==> config.mk <==
export PLATFORM = ihp-sg13g2
export DESIGN_NAME = clk_div_prog
export DESIGN_NICKNAME = d
export VERILOG_FILES = /design/src/rtl/clk_div_prog.sv
export SDC_FILE = /design/constraint.sdc
export NUM_CORES = 1
export LEC_CHECK = 0
export BUFFER_PORTS_ARGS = -buffer_cell sg13g2_buf_2
export CORE_MARGIN = 22
export CORE_UTILIZATION = 42
export CTS_CLUSTER_SIZE = 7
export DETAILED_ROUTE_END_ITERATION = 10
export HOLD_SLACK_MARGIN = 0.02
export PLACE_DENSITY = 0.7
export SETUP_SLACK_MARGIN = 0.02
export SLEW_MARGIN = 20
export SYNTH_ARGS = -nofsm -noshare
export SYNTH_HDL_FRONTEND = slang
export SYNTH_SLANG_ARGS = --single-unit
==> constraint.sdc <==
create_clock -name clk -period 2.96 [get_ports clk]
set_clock_uncertainty 0.15 [all_clocks]
set_input_delay 0.148 -clock clk [delete_from_list [all_inputs] [get_ports clk]]
set_output_delay 0.148 -clock clk [all_outputs]
set_load 0.01 [all_outputs]
==> src/rtl/clk_div_prog.sv <==
// Programmable multi-channel clock divider: each channel produces a one-cycle tick
// every div cycles and a square (mode 0) or pulse (mode 1) clk_out, reconfigurable on the fly.
module clk_div_prog #(
  parameter  int N_CH    = 2,
  parameter  int CNT_W   = 26,
  parameter  int DEF_DIV = 33554432,
  localparam int CH_W    = (N_CH > 1) ? $clog2(N_CH) : 1
) (
  input  logic             clk,
  input  logic             rst,
  input  logic [N_CH-1:0]  en,
  input  logic             cfg_valid,
  output logic             cfg_ready,
  input  logic [CH_W-1:0]  cfg_ch,
  input  logic [CNT_W-1:0] cfg_div,
  input  logic             cfg_mode,
  output logic [N_CH-1:0]  tick,
  output logic [N_CH-1:0]  clk_out
);

  logic [N_CH-1:0] sel;
  logic [N_CH-1:0] pend;
  logic            accept;

  // An out-of-range cfg_ch selects no channel, so it is always ready and changes nothing.
  assign cfg_ready = rst || ((sel & pend) == '0);
  assign accept    = cfg_valid && cfg_ready && !rst;

  for (genvar gi = 0; gi < N_CH; gi++) begin : ch_g
    logic [CNT_W-1:0] cnt_reg, cnt_next;
    logic [CNT_W-1:0] div_reg, div_next;
    logic [CNT_W-1:0] sh_div_reg, sh_div_next;
    logic             mode_reg, mode_next;
    logic             sh_mode_reg, sh_mode_next;
    logic             pend_reg, pend_next;
    logic             tick_reg, tick_next;
    logic             clk_out_reg, clk_out_next;
    logic             active;
    logic             wrap;
    logic             take;

    assign sel[gi]     = (cfg_ch == CH_W'(gi));
    assign active      = en[gi] && (div_reg != '0);
    assign wrap        = active && (cnt_reg == div_reg - CNT_W'(1));
    assign take        = accept && sel[gi];
    assign pend[gi]    = pend_reg;
    assign tick[gi]    = tick_reg;
    assign clk_out[gi] = clk_out_reg;

    always_comb begin
      cnt_next     = cnt_reg;
      div_next     = div_reg;
      mode_next    = mode_reg;
      sh_div_next  = sh_div_reg;
      sh_mode_next = sh_mode_reg;
      pend_next    = pend_reg;
      tick_next    = 1'b0;
      clk_out_next = clk_out_reg;

      // Accept only happens with pend_reg clear, so it never collides with an apply below.
      if (take) begin
        sh_div_next  = cfg_div;
        sh_mode_next = cfg_mode;
        pend_next    = 1'b1;
      end

      if (!active) begin
        // An idle (div=0) channel never wraps, so a pending update is applied at once
        // just like on a disabled channel; otherwise it could never leave div=0.
        if (pend_reg) begin
          div_next     = sh_div_reg;
          mode_next    = sh_mode_reg;
          pend_next    = 1'b0;
          cnt_next     = '0;
          clk_out_next = 1'b0;
        end else if (div_reg == '0) begin
          cnt_next     = '0;
          clk_out_next = 1'b0;
        end
      end else if (wrap) begin
        cnt_next  = '0;
        tick_next = 1'b1;
        if (pend_reg && (sh_mode_reg != mode_reg)) begin
          clk_out_next = 1'b0;
        end else begin
          clk_out_next = mode_reg ? 1'b1 : ~clk_out_reg;
        end
        if (pend_reg) begin
          div_next  = sh_div_reg;
          mode_next = sh_mode_reg;
          pend_next = 1'b0;
        end
      end else begin
        cnt_next = cnt_reg + CNT_W'(1);
        if (mode_reg) begin
          clk_out_next = 1'b0;
        end
      end
    end

    always_ff @(posedge clk) begin
      if (rst) begin
        cnt_reg     <= '0;
        div_reg     <= CNT_W'(DEF_DIV);
        mode_reg    <= 1'b0;
        sh_div_reg  <= CNT_W'(DEF_DIV);
        sh_mode_reg <= 1'b0;
        pend_reg    <= 1'b0;
        tick_reg    <= 1'b0;
        clk_out_reg <= 1'b0;
      end else begin
        cnt_reg     <= cnt_next;
        div_reg     <= div_next;
        mode_reg    <= mode_next;
        sh_div_reg  <= sh_div_next;
        sh_mode_reg <= sh_mode_next;
        pend_reg    <= pend_next;
        tick_reg    <= tick_next;
        clk_out_reg <= clk_out_next;
      end
    end
  end

endmodule
==> ihp-sg13g2_excerpts/config.mk <==
# From ihp-sg13g2/config.mk (excerpt)
# A value set with ?= is a default, which the design's own settings replace.
export DONT_USE_CELLS += \
sg13g2_lgcp_1 \
sg13g2_sighold \
sg13g2_slgcp_1 \
sg13g2_dfrbp_2
export IO_PLACER_V ?= Metal2
export IO_PLACER_H ?= Metal3
export CORE_MARGIN ?= 17.5
export PLACE_DENSITY ?= 0.65
export MIN_ROUTING_LAYER    ?= Metal2
export MAX_ROUTING_LAYER    ?= Metal5
==> ihp-sg13g2_excerpts/tech.lef <==
# From ihp-sg13g2/lef/sg13g2_tech.lef (excerpt)
LAYER Metal2
  TYPE ROUTING ;
  DIRECTION VERTICAL ;
  PITCH 0.48 ;
  WIDTH 0.20 ;
END Metal2
LAYER Metal3
  TYPE ROUTING ;
  DIRECTION HORIZONTAL ;
  PITCH 0.42 ;
  WIDTH 0.20 ;
END Metal3
LAYER Metal4
  TYPE ROUTING ;
  DIRECTION VERTICAL ;
  PITCH 0.48 ;
  WIDTH 0.20 ;
END Metal4
LAYER Metal5
  TYPE ROUTING ;
  DIRECTION HORIZONTAL ;
  PITCH 0.42 ;
  WIDTH 0.20 ;
END Metal5
# From ihp-sg13g2/lef/sg13g2_stdcell.lef (excerpt)
SITE CoreSite
  CLASS CORE ;
  SIZE 0.48 BY 3.78 ;
END CoreSite
==> ihp-sg13g2_excerpts/setRC.tcl <==
# From ihp-sg13g2/setRC.tcl (excerpt)
# kohm/um and pF/um, for estimates until the routed wires are extracted.
set_layer_rc -layer Metal2 -resistance 2.53519E-03 -capacitance 1.69121E-04
set_layer_rc -layer Metal3 -resistance 1.54329E-03 -capacitance 1.82832E-04
set_layer_rc -layer Metal4 -resistance 6.31424E-04 -capacitance 1.66454E-04
set_layer_rc -layer Metal5 -resistance 6.84051E-04 -capacitance 8.57431E-05
set_wire_rc -signal -resistance 2.07259E-03 -capacitance 1.73072E-04
set_wire_rc -clock -resistance 2.48603E-03 -capacitance 1.44812E-04
==> ihp-sg13g2_excerpts/cells.lib <==
/* Parts of the Liberty data used for synthesis and timing (excerpt, values as in the source).
   Cells: for some kinds of gate, the type with the most instances after synthesis of the first run.
   Some cells of the worst setup path after layout of the first run are included. Delay tables are
   given for some arcs of that path, cut to the rows and columns near its slews and loads. Further
   tables are examples, with their first few index points only. Everything else is left out. */
/* ihp-sg13g2/lib/sg13g2_stdcell_typ_1p20V_25C.lib */
library (sg13g2_stdcell_typ_1p20V_25C) {
  delay_model : table_lookup;
  capacitive_load_unit (1,pf);
  leakage_power_unit : "1pW";
  time_unit : "1ns";
  voltage_unit : "1V";
  nom_temperature : 25;
  nom_voltage : 1.2;
  operating_conditions (sg13g2_stdcell_typ_1p20V_25C) {
    process : 1;
    temperature : 25;
    voltage : 1.2;
  }
  lu_table_template (TIMING_DELAY_7x7ds1) {
    variable_1 : input_net_transition;
    variable_2 : total_output_net_capacitance;
  }
  power_lut_template (passive_POWER_7x1ds1) {
    variable_1 : input_transition_time;
  }
  cell (sg13g2_buf_1) {
    area : 7.2576;
    pin (X) {
      direction : "output";
      function : "A";
      max_capacitance : 0.3;
      timing () {
        related_pin : "A";
        timing_sense : positive_unate;
        timing_type : combinational;
        cell_rise (TIMING_DELAY_7x7ds1) {
          index_1 ("0.0186, 0.0966, 0.174, 0.3294");
          index_2 ("0.039, 0.0648");
          values ( \
            "0.158891, 0.230819", \
            "0.192875, 0.26469", \
            "0.214343, 0.286279", \
            "0.246186, 0.317797" \
          );
        }
      }
    }
    pin (A) {
      direction : "input";
      capacitance : 0.00226339;
      rise_capacitance : 0.00229273;
      fall_capacitance : 0.00223405;
    }
  }
  cell (sg13g2_dfrbpq_1) {
    area : 48.9888;
    cell_leakage_power : 510.516;
    pin (Q) {
      direction : "output";
      function : "IQ";
      max_capacitance : 0.3;
      timing () {
        related_pin : "CLK";
        timing_sense : non_unate;
        timing_type : rising_edge;
        cell_fall (TIMING_DELAY_7x7ds1) {
          index_1 ("0.0186, 0.0966, 0.174");
          index_2 ("0.001, 0.0234, 0.039");
          values ( \
            "0.154285, 0.209118, 0.243731", \
            "0.191894, 0.246853, 0.281603", \
            "0.217177, 0.272107, 0.306819" \
          );
        }
      }
    }
    pin (CLK) {
      direction : "input";
      capacitance : 0.00276968;
      rise_capacitance : 0.00296935;
      fall_capacitance : 0.00253673;
      internal_power () {
        rise_power (passive_POWER_7x1ds1) {
          index_1 ("0.0186, 0.0966, 0.174");
          values ( \
            "0.0110468, 0.0106605, 0.0106869" \
          );
        }
      }
    }
    pin (D) {
      direction : "input";
      capacitance : 0.00141962;
      rise_capacitance : 0.00140953;
      fall_capacitance : 0.00142972;
    }
    pin (RESET_B) {
      direction : "input";
      capacitance : 0.00508666;
      rise_capacitance : 0.00509659;
      fall_capacitance : 0.00507838;
    }
    ff (IQ,IQN) {
      clear : "RESET_B'";
      clocked_on : "CLK";
      next_state : "D";
    }
  }
  cell (sg13g2_mux2_1) {
    area : 18.144;
    cell_leakage_power : 246.339;
    pin (X) {
      direction : "output";
      function : "(!S*A0)+(S*A1)";
      max_capacitance : 0.3;
    }
    pin (A0) {
      direction : "input";
      capacitance : 0.00278055;
      rise_capacitance : 0.00282301;
      fall_capacitance : 0.00273808;
    }
    pin (A1) {
      direction : "input";
      capacitance : 0.00288461;
      rise_capacitance : 0.0029269;
      fall_capacitance : 0.00284232;
    }
    pin (S) {
      direction : "input";
      capacitance : 0.00505031;
      rise_capacitance : 0.00509659;
      fall_capacitance : 0.00500403;
    }
  }
  cell (sg13g2_nand4_1) {
    area : 10.8864;
    pin (Y) {
      direction : "output";
      function : "!(A*B*C*D)";
      max_capacitance : 0.3;
      timing () {
        related_pin : "B";
        timing_sense : negative_unate;
        timing_type : combinational;
        cell_fall (TIMING_DELAY_7x7ds1) {
          index_1 ("0.174, 0.3294");
          index_2 ("0.001, 0.0234");
          values ( \
            "0.115536, 0.311595", \
            "0.142168, 0.366828" \
          );
        }
      }
    }
    pin (A) {
      direction : "input";
      capacitance : 0.00287103;
      rise_capacitance : 0.00290247;
      fall_capacitance : 0.00283958;
    }
    pin (B) {
      direction : "input";
      capacitance : 0.00301034;
      rise_capacitance : 0.00310698;
      fall_capacitance : 0.00291369;
    }
    pin (C) {
      direction : "input";
      capacitance : 0.00302907;
      rise_capacitance : 0.00313842;
      fall_capacitance : 0.00291972;
    }
    pin (D) {
      direction : "input";
      capacitance : 0.00299934;
      rise_capacitance : 0.00312127;
      fall_capacitance : 0.00287742;
    }
  }
  cell (sg13g2_nor2b_1) {
    area : 9.072;
    cell_leakage_power : 130.258;
    pin (Y) {
      direction : "output";
      function : "!(A+!B_N)";
      max_capacitance : 0.3;
    }
    pin (A) {
      direction : "input";
      capacitance : 0.00292348;
      rise_capacitance : 0.00299738;
      fall_capacitance : 0.00284958;
    }
    pin (B_N) {
      direction : "input";
      capacitance : 0.00226593;
      rise_capacitance : 0.00229613;
      fall_capacitance : 0.00223574;
    }
  }
  cell (sg13g2_nor4_2) {
    area : 21.7728;
    pin (Y) {
      direction : "output";
      function : "!(A+B+C+D)";
      max_capacitance : 0.6;
      timing () {
        related_pin : "B";
        timing_sense : negative_unate;
        timing_type : combinational;
        cell_rise (TIMING_DELAY_7x7ds1) {
          index_1 ("0.0186, 0.0966, 0.174");
          index_2 ("0.001, 0.0468");
          values ( \
            "0.106402, 0.381209", \
            "0.131772, 0.407908", \
            "0.148284, 0.429142" \
          );
        }
      }
    }
    pin (A) {
      direction : "input";
      capacitance : 0.00575888;
      rise_capacitance : 0.00569235;
      fall_capacitance : 0.0058254;
    }
    pin (B) {
      direction : "input";
      capacitance : 0.00571716;
      rise_capacitance : 0.00569981;
      fall_capacitance : 0.0057345;
    }
    pin (C) {
      direction : "input";
      capacitance : 0.00567206;
      rise_capacitance : 0.00570015;
      fall_capacitance : 0.00564397;
    }
    pin (D) {
      direction : "input";
      capacitance : 0.00553397;
      rise_capacitance : 0.00571868;
      fall_capacitance : 0.00534926;
    }
  }
  cell (sg13g2_xnor2_1) {
    area : 14.5152;
    cell_leakage_power : 194.767;
    pin (Y) {
      direction : "output";
      function : "!(A^B)";
      max_capacitance : 0.3;
    }
    pin (A) {
      direction : "input";
      capacitance : 0.00562179;
      rise_capacitance : 0.00565498;
      fall_capacitance : 0.0055886;
    }
    pin (B) {
      direction : "input";
      capacitance : 0.00508831;
      rise_capacitance : 0.00510961;
      fall_capacitance : 0.00506701;
    }
  }
}
# Cells and area after synthesis of the first run, for the excerpt's cell types
synth_cells_by_type:
  columns: ["cell", "n", "area_um2"]
  rows:
  - ["dfrbpq_1", 166, 8132.1]
  - ["mux2_1", 123, 2231.7]
  - ["nor2b_1", 121, 1097.7]
  - ["xnor2_1", 58, 841.9]
  - ["buf_1", 49, 355.6]
  - ["nand4_1", 17, 185.1]
  - ["nor4_2", 4, 87.1]
  - ["types not in the excerpt (30)", 473, 4686.3]
  - ["all cells", 1011, 17617.5]

# Cell delays on the worst setup path of the routed design of the first run
# With extracted wires. A load is pins plus wire; the timer also models wire resistance, so a delay can differ from the table's value at that load.
layout_launch:
  path_kind: "register to register"
  launch_clock_arrival_ns: 0.3871
layout_arcs:
  columns: ["cell", "pins", "edges", "input_wire_delay_ns", "input_transition_ns", "load_cap_pF", "arc_delay_ns"]
  rows:
  - ["dfrbpq_1", "CLK->Q", "rise->fall", 0.0000, 0.0275, 0.0382, 0.2459]
  - ["nor4_2", "B->Y", "fall->rise", 0.0007, 0.1221, 0.0227, 0.2687]
  - ["nand4_1", "B->Y", "rise->fall", 0.0003, 0.2437, 0.0036, 0.1516]
  - ["buf_1", "A->X", "fall->fall", 0.0000, 0.1035, 0.0225, 0.1416]
  - ["buf_1", "A->X", "fall->fall", 0.0002, 0.0784, 0.0328, 0.1550]
  - ["nor3_1", "B->Y", "fall->rise", 0.0004, 0.1074, 0.0054, 0.1385]
  - ["o21ai_1", "A2->Y", "rise->fall", 0.0001, 0.1317, 0.0081, 0.1044]
  - ["a221oi_1", "A1->Y", "fall->rise", 0.0001, 0.0687, 0.0038, 0.1500]
  - ["and4_1", "D->X", "rise->rise", 0.0000, 0.1160, 0.0105, 0.2080]
  - ["a21oi_2", "A2->Y", "rise->fall", 0.0001, 0.0655, 0.0285, 0.1191]
  - ["a21oi_2", "A1->Y", "fall->rise", 0.0002, 0.1101, 0.0346, 0.1764]
  - ["buf_1", "A->X", "rise->rise", 0.0007, 0.1713, 0.0570, 0.2631]
  - ["mux2_1", "S->X", "rise->fall", 0.0013, 0.2367, 0.0042, 0.2151]
layout_path_end:
  arrival_ns: 2.7284
  required_ns: 3.0782
  path_slack_ns: 0.3498

==> results of run 1 <==
power groups by stage:
stage               logic [mW]  registers [mW]  clock network [mW]
floorplan                0.225            3.13                   0
global placement         0.279            3.14                   0
detailed placement       0.283            3.14                   0
CTS                      0.310            3.11                2.39
global route             0.346            3.11                2.50
finish                   0.312            3.11                2.36
worst max-delay path, stage by stage (launching register included):
cell,delay (ps)
dfrbpq_1,250
nor4_2,270
nand4_1,150
buf_1,140
buf_1,160
nor3_1,140
o21ai_1,100
a221oi_1,150
and4_1,210
a21oi_2,120
a21oi_2,180
buf_1,260
mux2_1,220
final cells by class:
type	count	area [sq um]	area share, %
Clock buffer	49	1500	7.22
Clock inverter	6	32.7	0.157
Inverter	37	201	0.967
Multi-Input combinational cell	731	8470	40.7
Sequential cell	166	8130	39.0
Tie cell	166	1200	5.78
Timing Repair Buffer	126	1280	6.16
synth_stat cells:
library cell	n	share of area [%]
a21oi_2	6	0.49
nor2_2	3	0.19
mux2_2	1	0.11
nor4_2	4	0.49
or4_2	2	0.19
and3_1	9	0.65
tiehi	1	0.041
nor2b_1	121	6.2
or3_1	6	0.43
buf_4	15	1.2
a21o_1	7	0.50
and4_1	15	1.2
nand2_1	40	1.6
a221oi_1	5	0.41
buf_1	49	2.0
nor4_1	22	1.4
nand4_1	17	1.1
or4_1	2	0.16
o21ai_1	21	1.1
or2_1	6	0.31
nand3b_1	6	0.43
nor2_1	77	3.2
xor2_1	34	2.8
nor3_1	50	2.6
nand2b_1	15	0.77
buf_8	6	0.80
buf_2	5	0.26
buf_16	1	0.26
xnor2_1	58	4.8
inv_1	37	1.1
nor3_2	2	0.19
dfrbpq_1	166	46
a21oi_1	18	0.93
mux2_1	123	13
nand3_1	34	1.8
a22oi_1	8	0.49
and2_1	19	0.98
placed cells by master (no fill, tap or decap), drive strengths merged, types with 17 or more instances in the layout:
cell type	Yosys	routed
nand4	17	17
nor2	80	80
nor3	52	52
tiehi	1	166
nand3	34	34
xnor2	58	58
nor4	26	26
inv	37	43
o21ai	21	21
and2	19	19
mux2	124	124
buf	76	143
dlygate4sd3	0	32
nand2	40	40
xor2	34	34
nor2b	121	121
dfrbpq	166	166
a21oi	24	24
kinds of logic (layout without fill, tap and decap cells):
family          Yosys count  count (layout)  synth area share [%]
other cells               1             166                0.0412
flops                   166             166                  46.2
simple gates            450             450                  23.8
mux                     124             124                  12.8
buf+inv                 113             218                  5.72
xor+xnor                 92              92                  7.58
compound gates           65              65                  3.91
worst max path at each step:
stage	from	to	depth (start not counted)	slack (ps)
detailed placement	ch_g[0].div_reg[1]	ch_g[0].div_reg[24]	12	330
finish	ch_g[0].div_reg[1]	ch_g[0].div_reg[2]	12	350
floorplan	ch_g[1].div_reg[0]	ch_g[1].div_reg[10]	13	720
CTS	ch_g[0].div_reg[1]	ch_g[0].div_reg[24]	12	310
global placement	ch_g[0].div_reg[1]	ch_g[0].div_reg[23]	12	430
global route	ch_g[0].div_reg[1]	ch_g[0].div_reg[24]	12	80
through the flow:
stage                     cells  util (%)
after detailed placement   1194      45.0
after global placement     1194      45.0
final                      1281      49.9
after global routing       1281      49.9
after floorplan            1176         -
after CTS                  1281      49.9
per-layer routing:
metal	track usage, %	vias up
Metal5	0	-
Metal4	0	0
Metal3	10.6	120
Metal2	16.7	3107
Metal1	-	3925
repair_timing:
item	4_1_cts	5_1_grt
hold endpoints to repair	62	0
resized for setup	0	1
endpoints found under the setup margin	0	8
hold buffers	32	0
==> impl_metrics.yaml, run 1 <==
sta:
  setup_viol: 0
  min_period_over_period_pct: 88.2
  grt_setup_unrepaired: "false"
  final.setup.tns_ps: 0
  setup_ws_ps: 350
  drv_fanout: 1
  max_slew.worst_pin.slew_ps: 474
  fin_crit_ps: 2610
  hold_viol_final: 0
  fmax_mhz: 383
  relSlewSlack_pct: 81.1
  slew_violations: 0
  whs_ps: 70.6
hold_path:
  hold_path_end: "ch_g[0].pend_reg"
  whs_path_depth: 4
  hold_start: "cfg_valid"
  min_path_type: "in2reg"
route:
  post_drt_wl_per_cell_um: 23.5
  drt_iter0_markers: 291
  top_layer_used: "Metal4"
  routed-wl-metal3_um: 13300
  via_count: 7152
  dr_wl_metal4_um: 775
  drt_first_pass_iters: 5
  drc_errors: 0
  wl_metal2_um: 16000
  avgViaCountPerCell: 5.58
  wl_um: 30100
  ant_nets: 0
critical_path:
  start_kind: "flip-flop"
  crit_type: "reg2reg"
  cp.arrival_ps: 2730
  cp.required_ps: 3080
  r2r_end: "ch_g[0].div_reg[2]"
  r2r_start: "ch_g[0].div_reg[1]"
  cp-end-kind: "flip-flop"
  reg2reg_depth: 12
  r2r_slack_ps: 350
  path_max_fanout: 8
floorplanning:
  die_width_um: 249
  boundaryPins: 38
  core_area_sq_um: 41700
  die_h_um: 249
  n_tap_cell: 0
  die_area_sq_um: 61900
  rows: 54
  initial_core_util_pct: 42.2
power_and_ir_drop:
  power_density_nw_per_um2: 278
  p_leak_nw: 1430
  power.switching_mw: 0.931
  swShare_pct: 16.1
  power.internal_mw: 4.86
  power_frac_seq_pct: 53.8
  p_total_mw: 5.79
  irDropWorstVdd_mv: 10.4
  power.share.combinational_pct: 5.4
  clkPwrFrac_pct: 40.8
cts:
  clkTransAtPathRegs_ps: 30
  cts_tree: "built"
  root_buffer: "buf_8"
  clock-sinks: 166
  clk_latency_ps: 390
  clockBufferDepth: 3
  cts_max_level: 5
  cts-buffers-inserted: 49
  postCtsSetupRepairBufs: 0
grt:
  grt_util_all_layers_pct: 6.65
  antenna_found_initial: 0
  grt_pass1_wl_um: 48200
  grt-ovfl-total: 0
  grt_start_max_net_pins: 17
  grt_pass1_vias: 7526
place:
  hpwl_um: 23000
  place_ws_ps: 330
  placed_cell_area_sq_um: 18800
  place_congestion: 0.501
  io_buffers: 37
outcome:
  status: "finished, violations left"
  violations: "fanout limit"
logic_synthesis:
  synth_seq_cells: 166
  syn_area_sq_um: 17600
  postSynthCellCount: 1011
  synthDistinctLibCells: 37
  avgSynthCellArea_sq_um: 17.4
  yosysWarnings: 1
  synth-seq-area-share_pct: 46.2
finish:
  areaGrowthSynthToFinish_pct: 18.2
  nFillCells: 2366
  design_area_sq_um: 20800
  drive_above_1_share_pct: 8.59
  antennaDiodeCount: 0
  fin_nets: 1310
run:
  maxCapViolCount: 0
No activity file was read; power rests on OpenSTA's default activity.
==> inputs of run 2 (changes only) <==
CAP_MARGIN = 20   (was default)
CORE_UTILIZATION = 55   (was 42)
PLACE_DENSITY = 0.85   (was 0.7)
SLEW_MARGIN = default   (was 20)
==> run 2 against run 1 <==
The run still ends with fanout limit unresolved; clock power about the same; design area about the same; global-route usage increased by 1.7 points; non-clock buffer count increased by 2; critical path type unchanged.
==> impl_metrics.yaml, run 2 (same netlist as run 1, synthesis figures left out) <==
floorplanning:
  initial_core_util_pct: 55.5
  rows: 47
  die_width_um: 223
  die_area_sq_um: 49700
  boundaryPins: 38
  core_area_sq_um: 31700
  die_h_um: 223
  n_tap_cell: 0
route:
  top_layer_used: "Metal5"
  via_count: 7392
  drc_errors: 0
  post_drt_wl_per_cell_um: 23.7
  drt_first_pass_iters: 4
  wl_metal2_um: 16500
  ant_nets: 0
  wl_um: 30400
  dr_wl_metal4_um: 1120
  avgViaCountPerCell: 5.76
  drt_iter0_markers: 464
  routed-wl-metal3_um: 12800
grt:
  grt_util_all_layers_pct: 8.37
  grt_start_max_net_pins: 17
  grt_pass1_vias: 7642
  grt_pass1_wl_um: 48400
  grt-ovfl-total: 0
  antenna_found_initial: 0
sta:
  hold_viol_final: 0
  setup_viol: 0
  relSlewSlack_pct: 79.7
  drv_fanout: 1
  fin_crit_ps: 2630
  max_slew.worst_pin.slew_ps: 510
  fmax_mhz: 380
  setup_ws_ps: 330
  final.setup.tns_ps: 0
  min_period_over_period_pct: 88.8
  slew_violations: 0
  grt_setup_unrepaired: "false"
cts:
  clk_latency_ps: 390
  clock-sinks: 166
  cts_resized: 0
  cts_tree: "built"
  clockBufferDepth: 3
  root_buffer: "buf_8"
  clkTransAtPathRegs_ps: 20
  cts-buffers-inserted: 49
  cts_max_level: 5
finish:
  areaGrowthSynthToFinish_pct: 18.1
  drive_above_1_share_pct: 8.34
  fin_nets: 1312
  layout_common_cells: "166 x dfrbpq_1, 166 x tiehi, 123 x mux2_1"
  antennaDiodeCount: 0
  final_util_pct: 65.6
run:
  maxCapViolCount: 0
outcome:
  violations: "fanout limit"
  status: "finished, violations left"
critical_path:
  cp.required_ps: 3070
  critPathTopFamily: "simple AND/OR/NAND/NOR gates"
  critical_path.most_common_cell: "mux2_1"
  crit_type: "reg2reg"
  path_cells: "nor3_1 > nand4_1 > nor4_1 > mux2_1 > mux2_1 > nor4_1 > a22oi_1 > buf_1 > mux2_1"
  slowest_delay_ps: 350
  path_buf_inv: 1
  path_max_fanout: 8
  cp.arrival_ps: 2740
  cp-end-kind: "flip-flop"
  cp_slowest_cell: "nand4_1"
  start_kind: "flip-flop"
place:
  place_ws_ps: 301
  hpwl_um: 22400
  place_congestion: 0.484
  io_buffers: 37
power_and_ir_drop:
  p_leak_nw: 817
  power_density_nw_per_um2: 278
  irDropWorstVdd_mv: 2.67
hold_path:
  min_path_type: "in2reg"
-- run 2: changes by cell type in the layout (fill, tap and decap cells not counted) --
cell and change:
buf_1 +8, dlygate4sd3_1 -3, buf_2 -3
-- run 2: metal layers --
layer   global-route usage [%]  vias to the layer above
Metal4                   0.307                        4
Metal3                    12.6                      166
Metal1                       -                     3949
Metal2                    21.6                     3273
Metal5                       0                        -
-- run 2: path summary, 6_finish.rpt --
check                              start                   to  slack [ps]  cells past startpoint
setup / recovery      ch_g[1].div_reg[6]   ch_g[1].div_reg[8]         330                      9
setup reg to reg      ch_g[1].div_reg[6]   ch_g[1].div_reg[8]         330                      9
hold reg to reg   ch_g[1].sh_div_reg[25]  ch_g[1].div_reg[25]         190                      2
hold / removal                    cfg_ch     ch_g[0].pend_reg          40                      4
-- run 2: worst register-to-register path: cells and delay by family, from the launching register on --
| kind | cells | stage delay (ps) |
|---|---|---|
| buffers and inverters | 1 | 250 |
| and+or+nand+nor | 4 | 1060 |
| DFF | 1 | 210 |
| muxes | 3 | 540 |
| AOI/OAI and AO/OA | 1 | 300 |
-- run 2: area by class of cell --
| class | instances | area (sq um) |
|---|---|---|
| multi-input combinational | 731 | 8470 |
| clock buffer | 49 | 1500 |
| tie | 166 | 1200 |
| clock inverter | 6 | 32.7 |
| fill | 1510 | 10900 |
| timing repair buffer | 128 | 1260 |
| sequential | 166 | 8130 |
| inverter | 37 | 201 |
-- run 2: metrics by stage --
step	instance area, sq um	instances	power [mW]	hold slack (ps)
after floorplan	18800	1176	3.36	110
after global placement	18800	1195	3.41	172
after detailed placement	18800	1195	3.42	179
after CTS	20800	1279	5.78	21.3
after global routing	20800	1283	5.92	22.2
final	20800	1283	5.78	38.9
-- run 2: power breakdown --
part,total (mW),internal (mW),switching [mW]
Clock,2.35,1.61,0.741
Sequential,3.11,3.10,0.0170
Combinational,0.312,0.149,0.163
Total,5.78,4.85,0.921
-- run 2: what timing repair did --
action,4_1_cts,5_1_grt
setup buffers,0,4
hold buffers,29,0
hold endpoints to repair,64,0
endpoints found under the setup margin,0,1
==> inputs of run 3 (changes only) <==
--- a/config.mk
+++ b/config.mk
@@ -10,7 +10,7 @@
 export CORE_MARGIN = 22
 export CORE_UTILIZATION = 55
-export CTS_CLUSTER_SIZE = 7
+export CTS_CLUSTER_SIZE = 4
 export DETAILED_ROUTE_END_ITERATION = 10
-export HOLD_SLACK_MARGIN = 0.02
+export HOLD_SLACK_MARGIN = 0.05
 export PLACE_DENSITY = 0.85
 export SETUP_SLACK_MARGIN = 0.02
==> constraint.sdc (replaced) <==
create_clock -name clk -period 2.96 [get_ports clk]
set_clock_uncertainty 0.15 [all_clocks]
set_input_delay 0.296 -clock clk [delete_from_list [all_inputs] [get_ports clk]]
set_output_delay 0.296 -clock clk [all_outputs]
set_load 0.01 [all_outputs]
==> run 3 against run 2 <==
Power barely moved; combinational power barely moved; hold slack improved by 46 ps; the flow still finishes with violations (fanout limit); non-clock buffer count is 7 lower; clock-buffer cell count is the same; core utilization is 0.22 points lower; critical endpoint is now ch_g[0].div_reg[20]; global-route usage increased by 0.081 points; cell count is 0.55% lower; sequential power about the same; fmax is 2.0% lower.
==> impl_metrics.yaml, run 3 (same netlist as run 1, synthesis figures left out) <==
grt:
  grt_pass1_vias: 7568
  grt_use_metal3_pct: 12.6
  grt_use_metal4_pct: 0
  grt_start_max_net_pins: 17
  grt_pass1_wl_um: 48900
  grt-ovfl-total: 0
  grt_use_metal2_pct: 22.3
  top_usage_layer: "Metal2"
  antenna_found_initial: 0
  grt_util_all_layers_pct: 8.45
finish:
  design_area_sq_um: 20700
  areaGrowthSynthToFinish_pct: 17.7
  fin_nets: 1305
  drive_above_1_share_pct: 8.31
  antennaDiodeCount: 0
  layout_common_cells: "166 x dfrbpq_1, 166 x tiehi, 123 x mux2_1"
sta:
  grt_setup_unrepaired: "false"
  min_period_over_period_pct: 90.6
  fin_crit_ps: 2680
  slew_violations: 0
  max_slew.worst_pin.slew_ps: 537
  final.setup.tns_ps: 0
  drv_fanout: 1
  setup_viol: 0
  hold_viol_final: 0
  relSlewSlack_pct: 78.6
  whs_ps: 85.2
  fmax_mhz: 373
critical_path:
  reg2reg_depth: 10
  cp.required_ps: 3060
  cp-end-kind: "flip-flop"
  path_max_fanout: 8
  cp.arrival_ps: 2780
  r2r_start: "ch_g[0].div_reg[13]"
  crit_type: "reg2reg"
  r2r_end: "ch_g[0].div_reg[20]"
  r2r_slack_ps: 280
  start_kind: "flip-flop"
cts:
  clock-sinks: 166
  cts-buffers-inserted: 49
  cts_tree: "built"
  clockBufferDepth: 3
  cts_resized: 0
  clkTransAtPathRegs_ps: 30
  root_buffer: "buf_8"
  cts_max_level: 5
  clk_latency_ps: 370
route:
  wl_metal2_um: 17000
  drc_errors: 0
  via_count: 7402
  wl_um: 30800
  post_drt_wl_per_cell_um: 24.1
  avgViaCountPerCell: 5.80
  drt_first_pass_iters: 5
  drt_iter0_markers: 440
  ant_nets: 0
  dr_wl_metal4_um: 910
  routed-wl-metal3_um: 12900
place:
  hpwl_um: 22700
  io_buffers: 37
  place_congestion: 0.486
  placed_cell_area_sq_um: 18700
floorplanning:
  n_tap_cell: 0
  die_h_um: 223
  die_width_um: 223
  die_area_sq_um: 49700
  rows: 47
  core_area_sq_um: 31700
  initial_core_util_pct: 55.5
  boundaryPins: 38
run:
  maxCapViolCount: 0
hold_path:
  hold_path_end: "ch_g[1].clk_out_reg"
  min_path_type: "in2reg"
  whs_path_depth: 4
  hold_start: "en[1]"
power_and_ir_drop:
  p_leak_nw: 828
  power_density_nw_per_um2: 279
  irDropWorstVdd_mv: 3.48
outcome:
  status: "finished, violations left"
  violations: "fanout limit"
==> run 3: cell count changes in the layout (fill, tap and decap cells not counted), sizes merged <==
cell and delta:
buf -5, dlygate4sd3 -2
==> run 3: cell type report <==
type | instances | area, sq um
Multi-Input combinational cell | 731 | 8470
Clock buffer | 49 | 1500
Clock inverter | 6 | 32.7
Fill cell | 1451 | 11000
Tie cell | 166 | 1200
Timing Repair Buffer | 121 | 1190
Inverter | 37 | 201
Sequential cell | 166 | 8130
==> run 3: report_power, final <==
group	internal, mW	switching, mW	total (mW)
clock network	1.61	0.745	2.35
registers	3.10	0.0166	3.11
logic	0.147	0.166	0.313
total	4.85	0.928	5.78
==> run 3: how the worst max path moves through the flow <==
stage	from	end	cells after the start
3_3_place_gp	ch_g[0].div_reg[6]	ch_g[0].div_reg[23]	11
2_1_floorplan	ch_g[1].div_reg[0]	ch_g[1].div_reg[10]	13
3_5_place_dp	ch_g[0].div_reg[6]	ch_g[0].div_reg[21]	11
4_1_cts	ch_g[0].div_reg[6]	ch_g[0].div_reg[21]	11
5_1_grt	ch_g[0].div_reg[12]	ch_g[0].div_reg[20]	10
6_report	ch_g[0].div_reg[13]	ch_g[0].div_reg[20]	10
==> run 3: critical path: stages, from the launching register on <==
cell	delay (ps)
dfrbpq_1	210
nor4_1	430
nand3_1	240
nor4_1	210
xnor2_1	140
nand3b_1	130
nor4_2	160
a21oi_2	160
a21oi_2	250
buf_1	270
mux2_1	210
==> run 3: stage by stage <==
| step | power [mW] | instances | worst slack (ps) | utilization (%) |
|---|---|---|---|---|
| final | 5.78 | 1276 | 278 | 65.4 |
| after global routing | 5.93 | 1276 | 55.8 | 65.4 |
| after CTS | 5.79 | 1274 | 237 | 65.3 |
| after detailed placement | 3.42 | 1192 | 265 | 59.1 |
| after global placement | 3.41 | 1192 | 401 | 59.1 |
| after floorplan | 3.36 | 1176 | 716 | - |
==> run 3: repair_timing <==
item | CTS | global route
hold buffers | 27 | 0
endpoints found under the setup margin | 0 | 5
hold endpoints to repair | 54 | 0
setup buffers | 0 | 2
==> run 3: routing by layer <==
metal   share of wire (%)  up-vias
Metal5                  0        -
Metal2                 55     3316
Metal1                  -     3920
Metal4                3.0        0
Metal3                 42      166
